===== src/rtl/serial_sub_pkg.sv =====
// Shared constants for the bit-serial NOR-gate subtractor: FSM encoding and default width.
package serial_sub_pkg;

    localparam int DEFAULT_WIDTH = 8;

    typedef enum logic [1:0] {
        IDLE  = 2'd0,
        SHIFT = 2'd1,
        DONE  = 2'd2
    } state_t;

endpackage


===== src/rtl/serial_sub_nor_cell.sv =====
// Full-subtractor cell built only from 2-input NOR gates: d = x^y^bin, bo = ~x&y | ~(x^y)&bin.
module fs_nor_cell (
    input  logic x,
    input  logic y,
    input  logic bin,
    output logic d,
    output logic bo
);

    logic n1, nxy, xny, xnor_xy;
    logic m1, m2, m3;
    logic nbin, nxnor, t, nbo;

    // XNOR(x,y) from four NORs; the intermediate nxy = ~x&y is reused for the borrow term
    nor g1 (n1, x, y);
    nor g2 (nxy, x, n1);
    nor g3 (xny, y, n1);
    nor g4 (xnor_xy, nxy, xny);

    // d = XNOR(XNOR(x,y), bin) = x^y^bin
    nor g5 (m1, xnor_xy, bin);
    nor g6 (m2, xnor_xy, m1);
    nor g7 (m3, bin, m1);
    nor g8 (d, m2, m3);

    // t = XNOR(x,y) & bin, then bo = nxy | t
    nor g9  (nbin, bin, bin);
    nor g10 (nxnor, xnor_xy, xnor_xy);
    nor g11 (t, nbin, nxnor);
    nor g12 (nbo, nxy, t);
    nor g13 (bo, nbo, nbo);

endmodule


===== src/rtl/serial_sub_nor.sv =====
// Bit-serial WIDTH-bit subtractor diff = a - b, LSB first, one NOR-cell step per clock.
// Optional signed-overflow output ovf is built only when SERIAL_SUB_OVF_EN is defined.
module serial_sub_nor
    import serial_sub_pkg::*;
#(
    parameter int WIDTH = DEFAULT_WIDTH
) (
    input  logic             clk,
    input  logic             rst,
    input  logic             start,
    input  logic [WIDTH-1:0] a,
    input  logic [WIDTH-1:0] b,
    output logic             busy,
    output logic             done,
    output logic [WIDTH-1:0] diff,
    output logic             borrow_out,
`ifdef SERIAL_SUB_OVF_EN
    output logic             ovf,
`endif
    output logic [1:0]       state_dbg
);

    // Handshake: start is taken only while busy=0 (IDLE); busy stays high until the
    // edge after the single-cycle done pulse, and diff/borrow_out are final during done.

    localparam int CW = $clog2(WIDTH);
    localparam logic [CW-1:0] LAST = CW'(WIDTH - 1);

    state_t           state;
    logic [WIDTH-1:0] a_sh;
    logic [WIDTH-1:0] b_sh;
    logic             brw;
    logic [CW-1:0]    cnt;
    logic             d;
    logic             bo;

    fs_nor_cell u_cell (
        .x   (a_sh[0]),
        .y   (b_sh[0]),
        .bin (brw),
        .d   (d),
        .bo  (bo)
    );

    assign state_dbg = state;

    always_ff @(posedge clk) begin
        if (rst) begin
            state      <= IDLE;
            a_sh       <= '0;
            b_sh       <= '0;
            brw        <= 1'b0;
            cnt        <= '0;
            busy       <= 1'b0;
            done       <= 1'b0;
            diff       <= '0;
            borrow_out <= 1'b0;
`ifdef SERIAL_SUB_OVF_EN
            ovf        <= 1'b0;
`endif
        end else begin
            case (state)
                IDLE: begin
                    if (start) begin
                        a_sh  <= a;
                        b_sh  <= b;
                        brw   <= 1'b0;
                        cnt   <= '0;
                        diff  <= '0;
                        busy  <= 1'b1;
                        state <= SHIFT;
                    end
                end
                SHIFT: begin
                    a_sh <= a_sh >> 1;
                    b_sh <= b_sh >> 1;
                    diff <= {d, diff[WIDTH-1:1]};
                    brw  <= bo;
                    if (cnt == LAST) begin
                        // Final step: a_sh[0]/b_sh[0] now hold the operand MSBs
                        state      <= DONE;
                        done       <= 1'b1;
                        borrow_out <= bo;
`ifdef SERIAL_SUB_OVF_EN
                        ovf        <= (a_sh[0] != b_sh[0]) && (d != a_sh[0]);
`endif
                    end else begin
                        cnt <= cnt + 1'b1;
                    end
                end
                DONE: begin
                    done  <= 1'b0;
                    busy  <= 1'b0;
                    state <= IDLE;
                end
                default: begin
                    state <= IDLE;
                    busy  <= 1'b0;
                    done  <= 1'b0;
                end
            endcase
        end
    end

endmodule


===== config.mk =====
export PLATFORM = ihp-sg13g2
export DESIGN_NAME = serial_sub_nor
export DESIGN_NICKNAME = d
export VERILOG_FILES = /design/src/rtl/serial_sub_pkg.sv /design/src/rtl/serial_sub_nor_cell.sv /design/src/rtl/serial_sub_nor.sv
export SDC_FILE = /design/constraint.sdc
export NUM_CORES = 1
export LEC_CHECK = 0
export BUFFER_PORTS_ARGS = -buffer_cell sg13g2_buf_4
export CORE_MARGIN = 17
export CORE_UTILIZATION = 50
export DETAILED_ROUTE_END_ITERATION = 6
export PLACE_DENSITY_LB_ADDON = 0.1
export SLEW_MARGIN = 20
export SYNTH_ARGS = -nofsm -noshare
export SYNTH_HDL_FRONTEND = slang
export SYNTH_SLANG_ARGS = --single-unit

===== constraint.sdc =====
create_clock -name clk -period 0.8 [get_ports clk]
set_input_delay 0.04 -clock clk [delete_from_list [all_inputs] [get_ports clk]]
set_output_delay 0.04 -clock clk [all_outputs]
set_load 0.02 [all_outputs]

==> run summary, run 1 <==
status -> finished with violations
failing checks -> setup timing
slew at the pin closest to its max-slew limit -> 0.160 ns
Worst EP arrival -> 0.92 ns
power consumption -> 3.67 mW
Gate Count Post-Synth -> 180
Hold WS -> 0.0192 ns
Yosys cell types -> 26
first-pass GRT wire length -> 9450 µm
Power Density -> 844 mW/mm²
Worst path max stage delay -> 0.22 ns
setup ws final -> -0.0185 ns
startpoint types -> flip-flop
die height -> 113 µm
Place WS -> -0.0685 ns
FILL cells -> 259
Yosys warning count -> 1
clock tree buffer depth -> 2
placement row count -> 20
Leak Pwr -> 136 nW
Fmax -> 1.22 GHz
Max Cap Viol -> 0
DRC violations left -> 0
synthesized flop and latch total -> 33
initial antenna violation count -> 0
critical path cell sequence -> nor2b_2, buf_2, nand4_1, a21oi_1
post-route ant nets -> 0
largest net degree at the start of global routing -> 9
n_taps -> 0
Worst Skew -> 0.00458 ns
IO Pins -> 32
worst endpoint required time -> 0.90 ns
vias -> 1543
class of the most critical setup path -> reg -> reg
DR pass1 iterations -> 4
share of cells above drive strength 1 -> 0.272
crit path time final -> 0.819 ns
ant diodes -> 0
CTS Buf Count -> 9
GP Congestion -> 0.503
CTS tree -> done
Max-slew headroom -> 0.936
Finished Cell Area -> 0.00435 mm²
non-filler cells, final -> 283
Layout area overhead -> 38.7%
clock transition at the registers of the reported paths -> 0.04 ns
Port Buffers -> 31
max-fanout violation count -> 0
Final Core Density -> 0.730
hpwl dp -> 4450 µm
dpl cells -> 259
Syn Area/Cell -> 17.4 µm²
Post-Syn Area -> 0.00313 mm²
fin nets -> 297
GR Overflow Total -> 0
HP Class -> in -> reg
Worst VDD drop -> 17.7 mV
Placed Area -> 0.00397 mm²
pins over their slew limit -> 0
crit share post-route -> 1.02
sequential share of the synthesized area -> 0.516
Initial Utilization -> 0.527
vias in the first global route -> 1580
die width -> 113 µm
Skew-Pair Late Insertion Delay -> 0.23 ns
setup TNS -> -0.0325 ns
Final Hold Vio Count -> 0
drt first-iter violations -> 58
GRT Resource Usage Total -> 0.0675
clock root buffer -> buf_4
CP endpoint kind -> flip-flop
average wire per standard cell -> 20.8 µm
Setup-failing EPs final -> 4
clk sinks -> 33
multi-input logic area -> 0.00128 mm²
area of the core -> 0.00595 mm²
most frequent cells in the layout -> buf_4 (42), tiehi (33), dfrbpq_1 (31)
RSZ-0062 raised after global routing -> yes
Max FO, Critical Path -> 5
Detailed Route WL -> 5890 µm
crit path max-delay cell type -> dfrbpq_2
dominant synthesized flop cell -> dfrbpq_1
DIE AREA -> 0.0128 mm²
drt via density -> 5.45
H-tree depth -> 3
commonest non-fill, non-tap cell in the layout -> buf_4
Storage cell area -> 0.00162 mm²
## final cells by class
type,count,area share
Clock buffer,9,0.0301
Multi-Input combinational cell,115,0.294
Sequential cell,33,0.373
Inverter,18,0.0292
Tie cell,33,0.0551
Timing Repair Buffer,68,0.210
Clock inverter,7,0.00877
## critical path, delay by kind of cell, from the launching register on
family	cells	cell delay (ns)
compound gates	1	0.08
simple gates	2	0.28
flops	1	0.22
buf+inv	1	0.12
## cells in the mapped netlist (2+ instances only)
master | instances | area [µm²]
a21oi_1 | 11 | 99.8
a221oi_1 | 14 | 203
a22oi_1 | 2 | 21.7
buf_1 | 6 | 43.5
buf_2 | 4 | 36.3
buf_4 | 2 | 29.0
dfrbpq_1 | 33 | 1620
inv_1 | 17 | 92.5
mux2_1 | 10 | 181
nand2_1 | 9 | 65.3
nand2b_1 | 9 | 81.6
nand3_1 | 5 | 45.4
nand4_1 | 3 | 32.7
nor2_1 | 3 | 21.8
nor2b_1 | 16 | 145
nor2b_2 | 2 | 25.4
nor3_1 | 3 | 27.2
o21ai_1 | 23 | 209
## per-layer routing
layer | part of all wire | global-route usage | wire length, µm
Metal2 | 0.56 | 0.179 | 3320
Metal4 | 0.022 | 0.00302 | 132
Metal3 | 0.41 | 0.0980 | 2440
Metal5 | 0 | 0 | 0
## report_power, final
group	internal [mW]	switching, mW
sequential	2.34	0.0295
combinational	0.247	0.193
clock	0.438	0.426
## sequential cells by signal, summed over array words and instances (netlist names)
register,cells
brw,1
done,1
diff,8
cnt,3
borrow_out,1
busy,1
state_dbg,2
b_sh,8
a_sh,8
## path summary, 6_finish.rpt
kind                start      end  slack (ns)  cells past startpoint
max reg2reg  state_dbg[0]   cnt[2]       -0.02                      4
max          state_dbg[0]   cnt[2]       -0.02                      4
min reg2reg       b_sh[5]  b_sh[5]        0.31                      2
min                  a[7]  a_sh[7]        0.02                      3
## what timing repair did
action                                  4_1_cts  5_1_grt
hold buffers                                  1        0
endpoints found under the setup margin       20       33
resized for setup                             7       16
setup buffers                                 4        3
cloned                                        0        0
pin swaps                                     2       16
hold endpoints to repair                      1        0
## cell families (layout without fill, tap and decap cells)
kind of cell,after synthesis,in the layout,synth area share
other cells,1,33,0.00232
buf+inv,31,102,0.0898
simple gates,52,52,0.151
mux,10,10,0.0579
compound gates,51,51,0.174
flops,33,33,0.516
xor+xnor,2,2,0.00926
(Power assumes the default switching activity.)
==> run 2: changes to the inputs <==
- CORE_UTILIZATION: 50 -> 49
- SYNTH_HIERARCHICAL: not set -> 1
==> run 2 against run 1 <==
Net effect:
- the flow still finishes with violations (setup timing)
- clock power fell by 1%
- cell count fell by 3.2%
- final area fell by 4.0%
- combinational power fell by 13%
- critical endpoint is now b_sh[4]
- largest cell class unchanged
==> run summary, run 2 <==
max-fanout violation count -> 0 (unchanged)
FILL cells -> 228 (-12%)
setup ws final -> -0.0794 ns (-0.0609 ns)
DIE AREA -> 0.0123 mm² (-4.1%)
vias in the first global route -> 1485 (-6.0%)
largest net degree at the start of global routing -> 9 (unchanged)
crit path time final -> 0.879 ns (+0.0609 ns)
Power Density -> 863 mW/mm² (+2.2%)
worst reg-to-reg path cell count -> 5 (+1)
ant diodes -> 0 (unchanged)
HP Class -> in -> reg
Final Hold Vio Count -> 0 (unchanged)
H-tree depth -> 3 (unchanged)
most frequent cells in the layout -> buf_4 (42), tiehi (33), dfrbpq_1 (31)
Layout area overhead -> 44.2%
GRT Resource Usage Total -> 0.0663 (-0.00113)
Synth area leader -> dfrbpq_1
vias -> 1431 (-7.3%)
Largest regs -> a_sh: 8 flops, b_sh: 8 flops, diff: 8 flops
RR Startpoint -> state_dbg[0]
Skew-Pair Late Insertion Delay -> 0.22 ns (about the same)
slew at the pin closest to its max-slew limit -> 0.146 ns (-0.0137 ns)
n_taps -> 0 (unchanged)
failing checks -> setup timing
placement row count -> 19 (-5.0%)
power consumption -> 3.60 mW (-1.9%)
Gate Count Post-Synth -> 162 (-10%)
combinational share of power -> 0.107 (-0.013)
Post-Syn Area -> 0.00289 mm² (-7.7%)
Max FO, Critical Path -> 8 (+3)
Leak Pwr -> 116 nW (-15%)
P_sw -> 632 µW (-2.7%)
fin nets -> 288 (-3.0%)
Max Cap Viol -> 0 (unchanged)
Max-slew headroom -> 0.942 (+0.00548)
Yosys warning count -> 4 (+3)
Switching Share -> 0.176 (-0.00136)
RSZ-0062 raised after global routing -> yes
die height -> 111 µm (-2.1%)
crit share post-route -> 1.10 (+0.0761)
multi-input logic area -> 0.00105 mm² (-18%)
Hold WS -> 0.00785 ns (-0.0113 ns)
startpoint types -> flip-flop
CTS tree -> done
Port Buffers -> 31 (unchanged)
clock root buffer -> buf_4
Place WS -> -0.0808 ns (-0.0123 ns)
area of the core -> 0.00548 mm² (-7.9%)
Finished Cell Area -> 0.00417 mm² (-4.0%)
sequential share of the synthesized area -> 0.559 (+0.0431)
Storage cell area -> 0.00162 mm² (unchanged)
drt first-iter violations -> 110 (+90%)
share of cells above drive strength 1 -> 0.263 (-0.00931)
class of the most critical setup path -> reg -> reg
top cells by area, synth -> dfrbpq_1 (56%), a221oi_1 (6.5%), a21oi_1 (6.0%), a22oi_1 (4.1%), nand2_1 (4.0%)
pins over their slew limit -> 0 (unchanged)
initial antenna violation count -> 0 (unchanged)
hpwl dp -> 4080 µm (-8.2%)
die width -> 111 µm (-2.1%)
Fmax -> 1.14 GHz (-6.9%)
status -> finished with violations
commonest non-fill, non-tap cell in the layout -> buf_4
Worst VDD drop -> 28.6 mV (+61%)
Clk pwr share -> 0.237 (about the same)
worst hold stages -> 3 (unchanged)
Reg power frac -> 0.656 (+0.012)
Worst EP arrival -> 0.95 ns (+0.03 ns)
drt via density -> 5.22 (-4.2%)
Detailed Route WL -> 5380 µm (-8.7%)
clk sinks -> 33 (unchanged)
dominant synthesized flop cell -> dfrbpq_1
CP startpoint -> state_dbg[0]
cell-internal power -> 2.97 mW (-1.8%)
Syn Area/Cell -> 17.9 µm² (+2.6%)
GP Congestion -> 0.482 (-4.2%)
IO Pins -> 32 (unchanged)
worst endpoint required time -> 0.87 ns (-0.03 ns)
Initial Utilization -> 0.528 (+0.00112)
Setup-failing EPs final -> 30 (+26)
Worst Skew -> 0.00455 ns (-0.0000291 ns)
average wire per standard cell -> 19.6 µm (-5.7%)
Final Core Density -> 0.761 (+0.0308)
DR pass1 iterations -> 4 (unchanged)
synthesized flop and latch total -> 33 (unchanged)
count leader, synth -> dfrbpq_1
Commonest cells post-synth -> dfrbpq_1 (33), a21oi_1 (19), nand2_1 (16)
post-route ant nets -> 0 (unchanged)
clock transition at the registers of the reported paths -> 0.04 ns (about the same)
CTS Buf Count -> 9 (unchanged)
GR Overflow Total -> 0 (unchanged)
Placed Area -> 0.00370 mm² (-6.8%)
first-pass GRT wire length -> 8990 µm (-4.9%)
Yosys cell types -> 28 (+7.7%)
CP endpoint kind -> flip-flop
DRC violations left -> 0 (unchanged)
post-synth top area share -> 0.559 (+0.0431)
clock tree buffer depth -> 2 (unchanged)
hold wc startpoint -> a[6]
run 2: cell types whose count changed in the layout (fill, tap and decap cells not counted), sizes merged, moves of 7 or more:
cell	previous run	this run
nor2	3	15
nor2b	18	4
dlygate4sd3	1	10
a22oi	2	11
a21oi	11	19
nand2b	9	2
nand2	9	17
mux2	10	1
o21ai	23	6
run 2: worst max-delay path, stage by stage (launching register included):
cell and delay (ns):
dfrbpq_2 0.19, or2_2 0.14, nand2_2 0.09, buf_8 0.11
a21oi_2 0.03, a221oi_1 0.16
run 2: repair_timing:
item / CTS / global route
setup buffers: 3 / 6
endpoints found under the setup margin: 26 / 32
pin swaps: 11 / 12
hold buffers: 9 / 1
gates resized for setup: 6 / 12
endpoints found under the hold margin: 9 / 1
run 2: cell type report:
type | count | share of cell area
timing repair buffer | 76 | 0.241
inverter | 16 | 0.0222
multi-input combinational | 100 | 0.251
clock buffer | 9 | 0.0313
clock inverter | 7 | 0.00913
tie | 33 | 0.0574
sequential | 33 | 0.388
run 2: cell families after synthesis:
family,count (synthesis),synth area share
xor+xnor,2,0.0100
other cells,1,0.00251
buf+inv,28,0.0973
simple gates,48,0.140
mux,1,0.00627
compound gates,49,0.185
flops,33,0.559
run 2: final timing paths:
check | endpoint | slack (ns)
hold / removal | a_sh[6] | 0.008
hold reg to reg | busy | 0.31
setup reg to reg | b_sh[4] | -0.08
setup / recovery | b_sh[4] | -0.08
run 2: routing by layer:
| layer | GRT usage | routed length, µm | share of wire |
|---|---|---|---|
| Metal2 | 0.175 | 3040 | 0.56 |
| Metal3 | 0.100 | 2240 | 0.42 |
| Metal4 | 0 | 104 | 0.019 |
| Metal5 | 0 | 0 | 0 |
run 2: power by group through the flow:
stage | Combinational (mW) | Sequential (mW) | Clock [mW]
finish | 0.384 | 2.36 | 0.852
global route | 0.423 | 2.36 | 0.967
CTS | 0.368 | 2.36 | 0.873
detailed placement | 0.320 | 2.39 | 0
global placement | 0.310 | 2.38 | 0
floorplan | 0.207 | 2.38 | 0
run 2: metrics by stage:
stage | TNS (ns) | std cells
floorplan | -0.553 | 194
global placement | -0.154 | 241
detailed placement | -0.797 | 241
CTS | -1.50 | 269
global route | -3.18 | 274
finish | -1.28 | 274
==> run 3: changes to the inputs <==
- ABC_AREA: not set -> 1
- CORE_UTILIZATION: 49 -> 35
- SETUP_SLACK_MARGIN: not set -> 0.3
==> run 3 against run 2 <==
Net effect:
- routed wire length up 12%
- non-clock buffer count is 10 higher
- the run ends with hold timing, setup timing unresolved
- power increased by 5.9%
- sequential power is essentially flat
- clock power is 0.5% higher
- global-route usage fell by 1.2 points
- clock-buffer cell count did not move
- critical endpoint is now b_sh[1]
- sequential share of layout area fell by 3.4 points
- worst hold slack got worse by 0.020 ns
==> run summary, run 3 <==
status -> finished with violations
failing checks -> hold timing, setup timing
crit path time final -> 0.897 ns (+0.0175 ns)
average wire per standard cell -> 20.6 µm (+5.2%)
GP Congestion -> 0.489 (+1.5%)
die width -> 124 µm (+12%)
Max-slew headroom -> 0.931 (-0.0108)
die height -> 124 µm (+12%)
setup ws final -> -0.0969 ns (-0.0175 ns)
drt first-iter violations -> 59 (-46%)
top cells by area, synth -> dfrbpq_1 (57%), a21oi_1 (11%), o21ai_1 (5.4%), nor2b_1 (4.5%), a22oi_1 (4.2%)
Yosys cell types -> 18 (-36%)
GRT Resource Usage Total -> 0.0548 (-0.0115)
dominant synthesized flop cell -> dfrbpq_1
Yosys warning count -> 4 (unchanged)
DR pass1 iterations -> 4 (unchanged)
Syn Area/Cell -> 16.8 µm² (-6.1%)
clock tree buffer depth -> 2 (unchanged)
n_taps -> 0 (unchanged)
HP Class -> in -> reg
Synth area leader -> dfrbpq_1
clock root buffer -> buf_4
Port Buffers -> 31 (unchanged)
Layout area overhead -> 63.5%
area of the core -> 0.00776 mm² (+42%)
Initial Utilization -> 0.365 (-0.163)
cell-internal power -> 3.10 mW (+4.6%)
power consumption -> 3.81 mW (+5.9%)
vias in the first global route -> 1522 (+2.5%)
DIE AREA -> 0.0154 mm² (+25%)
slew at the pin closest to its max-slew limit -> 0.174 ns (+0.0271 ns)
H-tree depth -> 3 (unchanged)
placement row count -> 23 (+4)
Detailed Route WL -> 6030 µm (+12%)
clk sinks -> 33 (unchanged)
Max FO, Critical Path -> 6 (-2)
crit share post-route -> 1.12 (+0.0219)
Commonest cells post-synth -> a21oi_1 (34), dfrbpq_1 (33), o21ai_1 (17)
CTS Buf Count -> 9 (unchanged)
vias -> 1435 (+0.28%)
Switching Share -> 0.185 (+0.00974)
Placed Area -> 0.00362 mm² (-2.1%)
Fmax -> 1.11 GHz (-2.0%)
Max Cap Viol -> 0 (unchanged)
DRC violations left -> 0 (unchanged)
initial antenna violation count -> 0 (unchanged)
largest net degree at the start of global routing -> 9 (unchanged)
class of the most critical setup path -> reg -> reg
Worst VDD drop -> 10.7 mV (-63%)
Setup-failing EPs final -> 30 (unchanged)
RSZ-0062 raised after global routing -> yes
Worst EP arrival -> 0.99 ns (+0.04 ns)
Skew-Pair Late Insertion Delay -> 0.22 ns (about the same)
drt via density -> 4.91 (-5.9%)
Clk pwr share -> 0.225 (-0.012)
WL Metal2 -> 3420 µm (+12%)
combinational share of power -> 0.150 (+0.043)
worst endpoint required time -> 0.89 ns (+0.02 ns)
CP endpoint kind -> flip-flop
pins over their slew limit -> 0 (unchanged)
clock transition at the registers of the reported paths -> 0.04 ns (about the same)
count leader, synth -> a21oi_1
ant diodes -> 0 (unchanged)
GR Overflow Total -> 0 (unchanged)
Leak Pwr -> 237 nW (+100%)
first-pass GRT wire length -> 9220 µm (+2.6%)
post-synth top area share -> 0.571 (+0.0115)
hpwl dp -> 4000 µm (-2.1%)
Gate Count Post-Synth -> 169 (+4.3%)
Largest regs -> a_sh: 8 flops, b_sh: 8 flops, diff: 8 flops
commonest non-fill, non-tap cell in the layout -> tiehi
synthesized flop and latch total -> 33 (unchanged)
sequential share of the synthesized area -> 0.571 (+0.0115)
max-fanout violation count -> 0 (unchanged)
Metal3 WL -> 2490 µm (+11%)
CTS tree -> done
Metal4 wire len -> 122 µm (+17%)
Power Density -> 822 mW/mm² (-4.7%)
startpoint types -> flip-flop
Post-Syn Area -> 0.00283 mm² (-2.0%)
Worst Skew -> 0.00294 ns (-0.00161 ns)
fin nets -> 306 (+6.3%)
share of cells above drive strength 1 -> 0.428 (+0.165)
IO Pins -> 32 (unchanged)
Hold WS -> -0.0126 ns (-0.0205 ns)
P_sw -> 706 µW (+12%)
Place WS -> -0.0763 ns (+0.00446 ns)
Final Hold Vio Count -> 5 (+5)
post-route ant nets -> 0 (unchanged)
Reg power frac -> 0.625 (-0.031)
Finished Cell Area -> 0.00463 mm² (+11%)
most frequent cells in the layout -> tiehi (33), buf_1 (29), buf_4 (28)
==> run 3: changes by cell type in the layout (fill, tap and decap cells not counted), sizes merged, moves of 5 or more <==
cell         previous run  this run
buf                    75        95
a21oi                  19        34
a221oi                 13         0
o21ai                   6        17
dlygate4sd3            10         0
nor2b                   4        14
inv                    23        17
nand3                   1         6
==> run 3: metrics by stage <==
stage          setup TNS (ns)   util  hold WS, ns  instances
6_report                -1.28  0.597      -0.0126        292
5_1_grt                 -3.04  0.597      -0.0317        292
4_1_cts                -0.990  0.547      -0.0274        283
3_5_place_dp            -1.26  0.467        0.210        244
3_3_place_gp           -0.202  0.467        0.208        244
2_1_floorplan         -0.0125      -        0.163        201
==> run 3: per-layer routing <==
layer,up-vias,global-route usage,share of wire
Metal5,-,0,0
Metal4,0,0,0.020
Metal3,26,0.0842,0.41
Metal2,597,0.143,0.57
Metal1,812,-,-
==> run 3: layout make-up <==
class                      count  area (µm²)
timing repair buffer          86        1350
multi-input combinational    114        1170
inverter                      10        65.3
tie                           33         240
clock inverter                 7        38.1
sequential                    33        1640
fill                         411        3130
clock buffer                   9         131
==> run 3: critical path, stage by stage (launching register included) <==
cell,delay [ns]
dfrbpq_2,0.20
inv_2,0.03
nor2_2,0.07
inv_2,0.04
nand2_2,0.08
buf_2,0.10
buf_8,0.08
o21ai_1,0.06
a21oi_1,0.09
==> run 3: cells by family after synthesis <==
family	synth area share
AO/OA/AOI/OAI	0.205
buffers and inverters	0.0704
flip-flops	0.571
other	0.00256
AND/OR/NAND/NOR	0.151
==> run 3: path summary, 6_finish.rpt <==
path,start,end,slack [ns],cells past startpoint
max,state_dbg[0],b_sh[1],-0.1,8
min,rst,state_dbg[0],-0.01,2
max reg2reg,state_dbg[0],b_sh[1],-0.1,8
min reg2reg,cnt[2],cnt[2],0.31,2
==> run 3: repair_timing <==
item,4_1_cts,5_1_grt
pin swaps,19,22
setup buffers,23,9
endpoints found under the hold margin,5,5
resized for setup,44,47
setup endpoints to repair,46,46
==> run 3: power by group through the flow <==
stage | Sequential, mW | Combinational [mW] | Clock [mW]
final | 2.38 | 0.573 | 0.856
after global routing | 2.39 | 0.618 | 0.965
after CTS | 2.38 | 0.432 | 0.883
after detailed placement | 2.40 | 0.344 | 0
after global placement | 2.39 | 0.335 | 0
after floorplan | 2.39 | 0.220 | 0
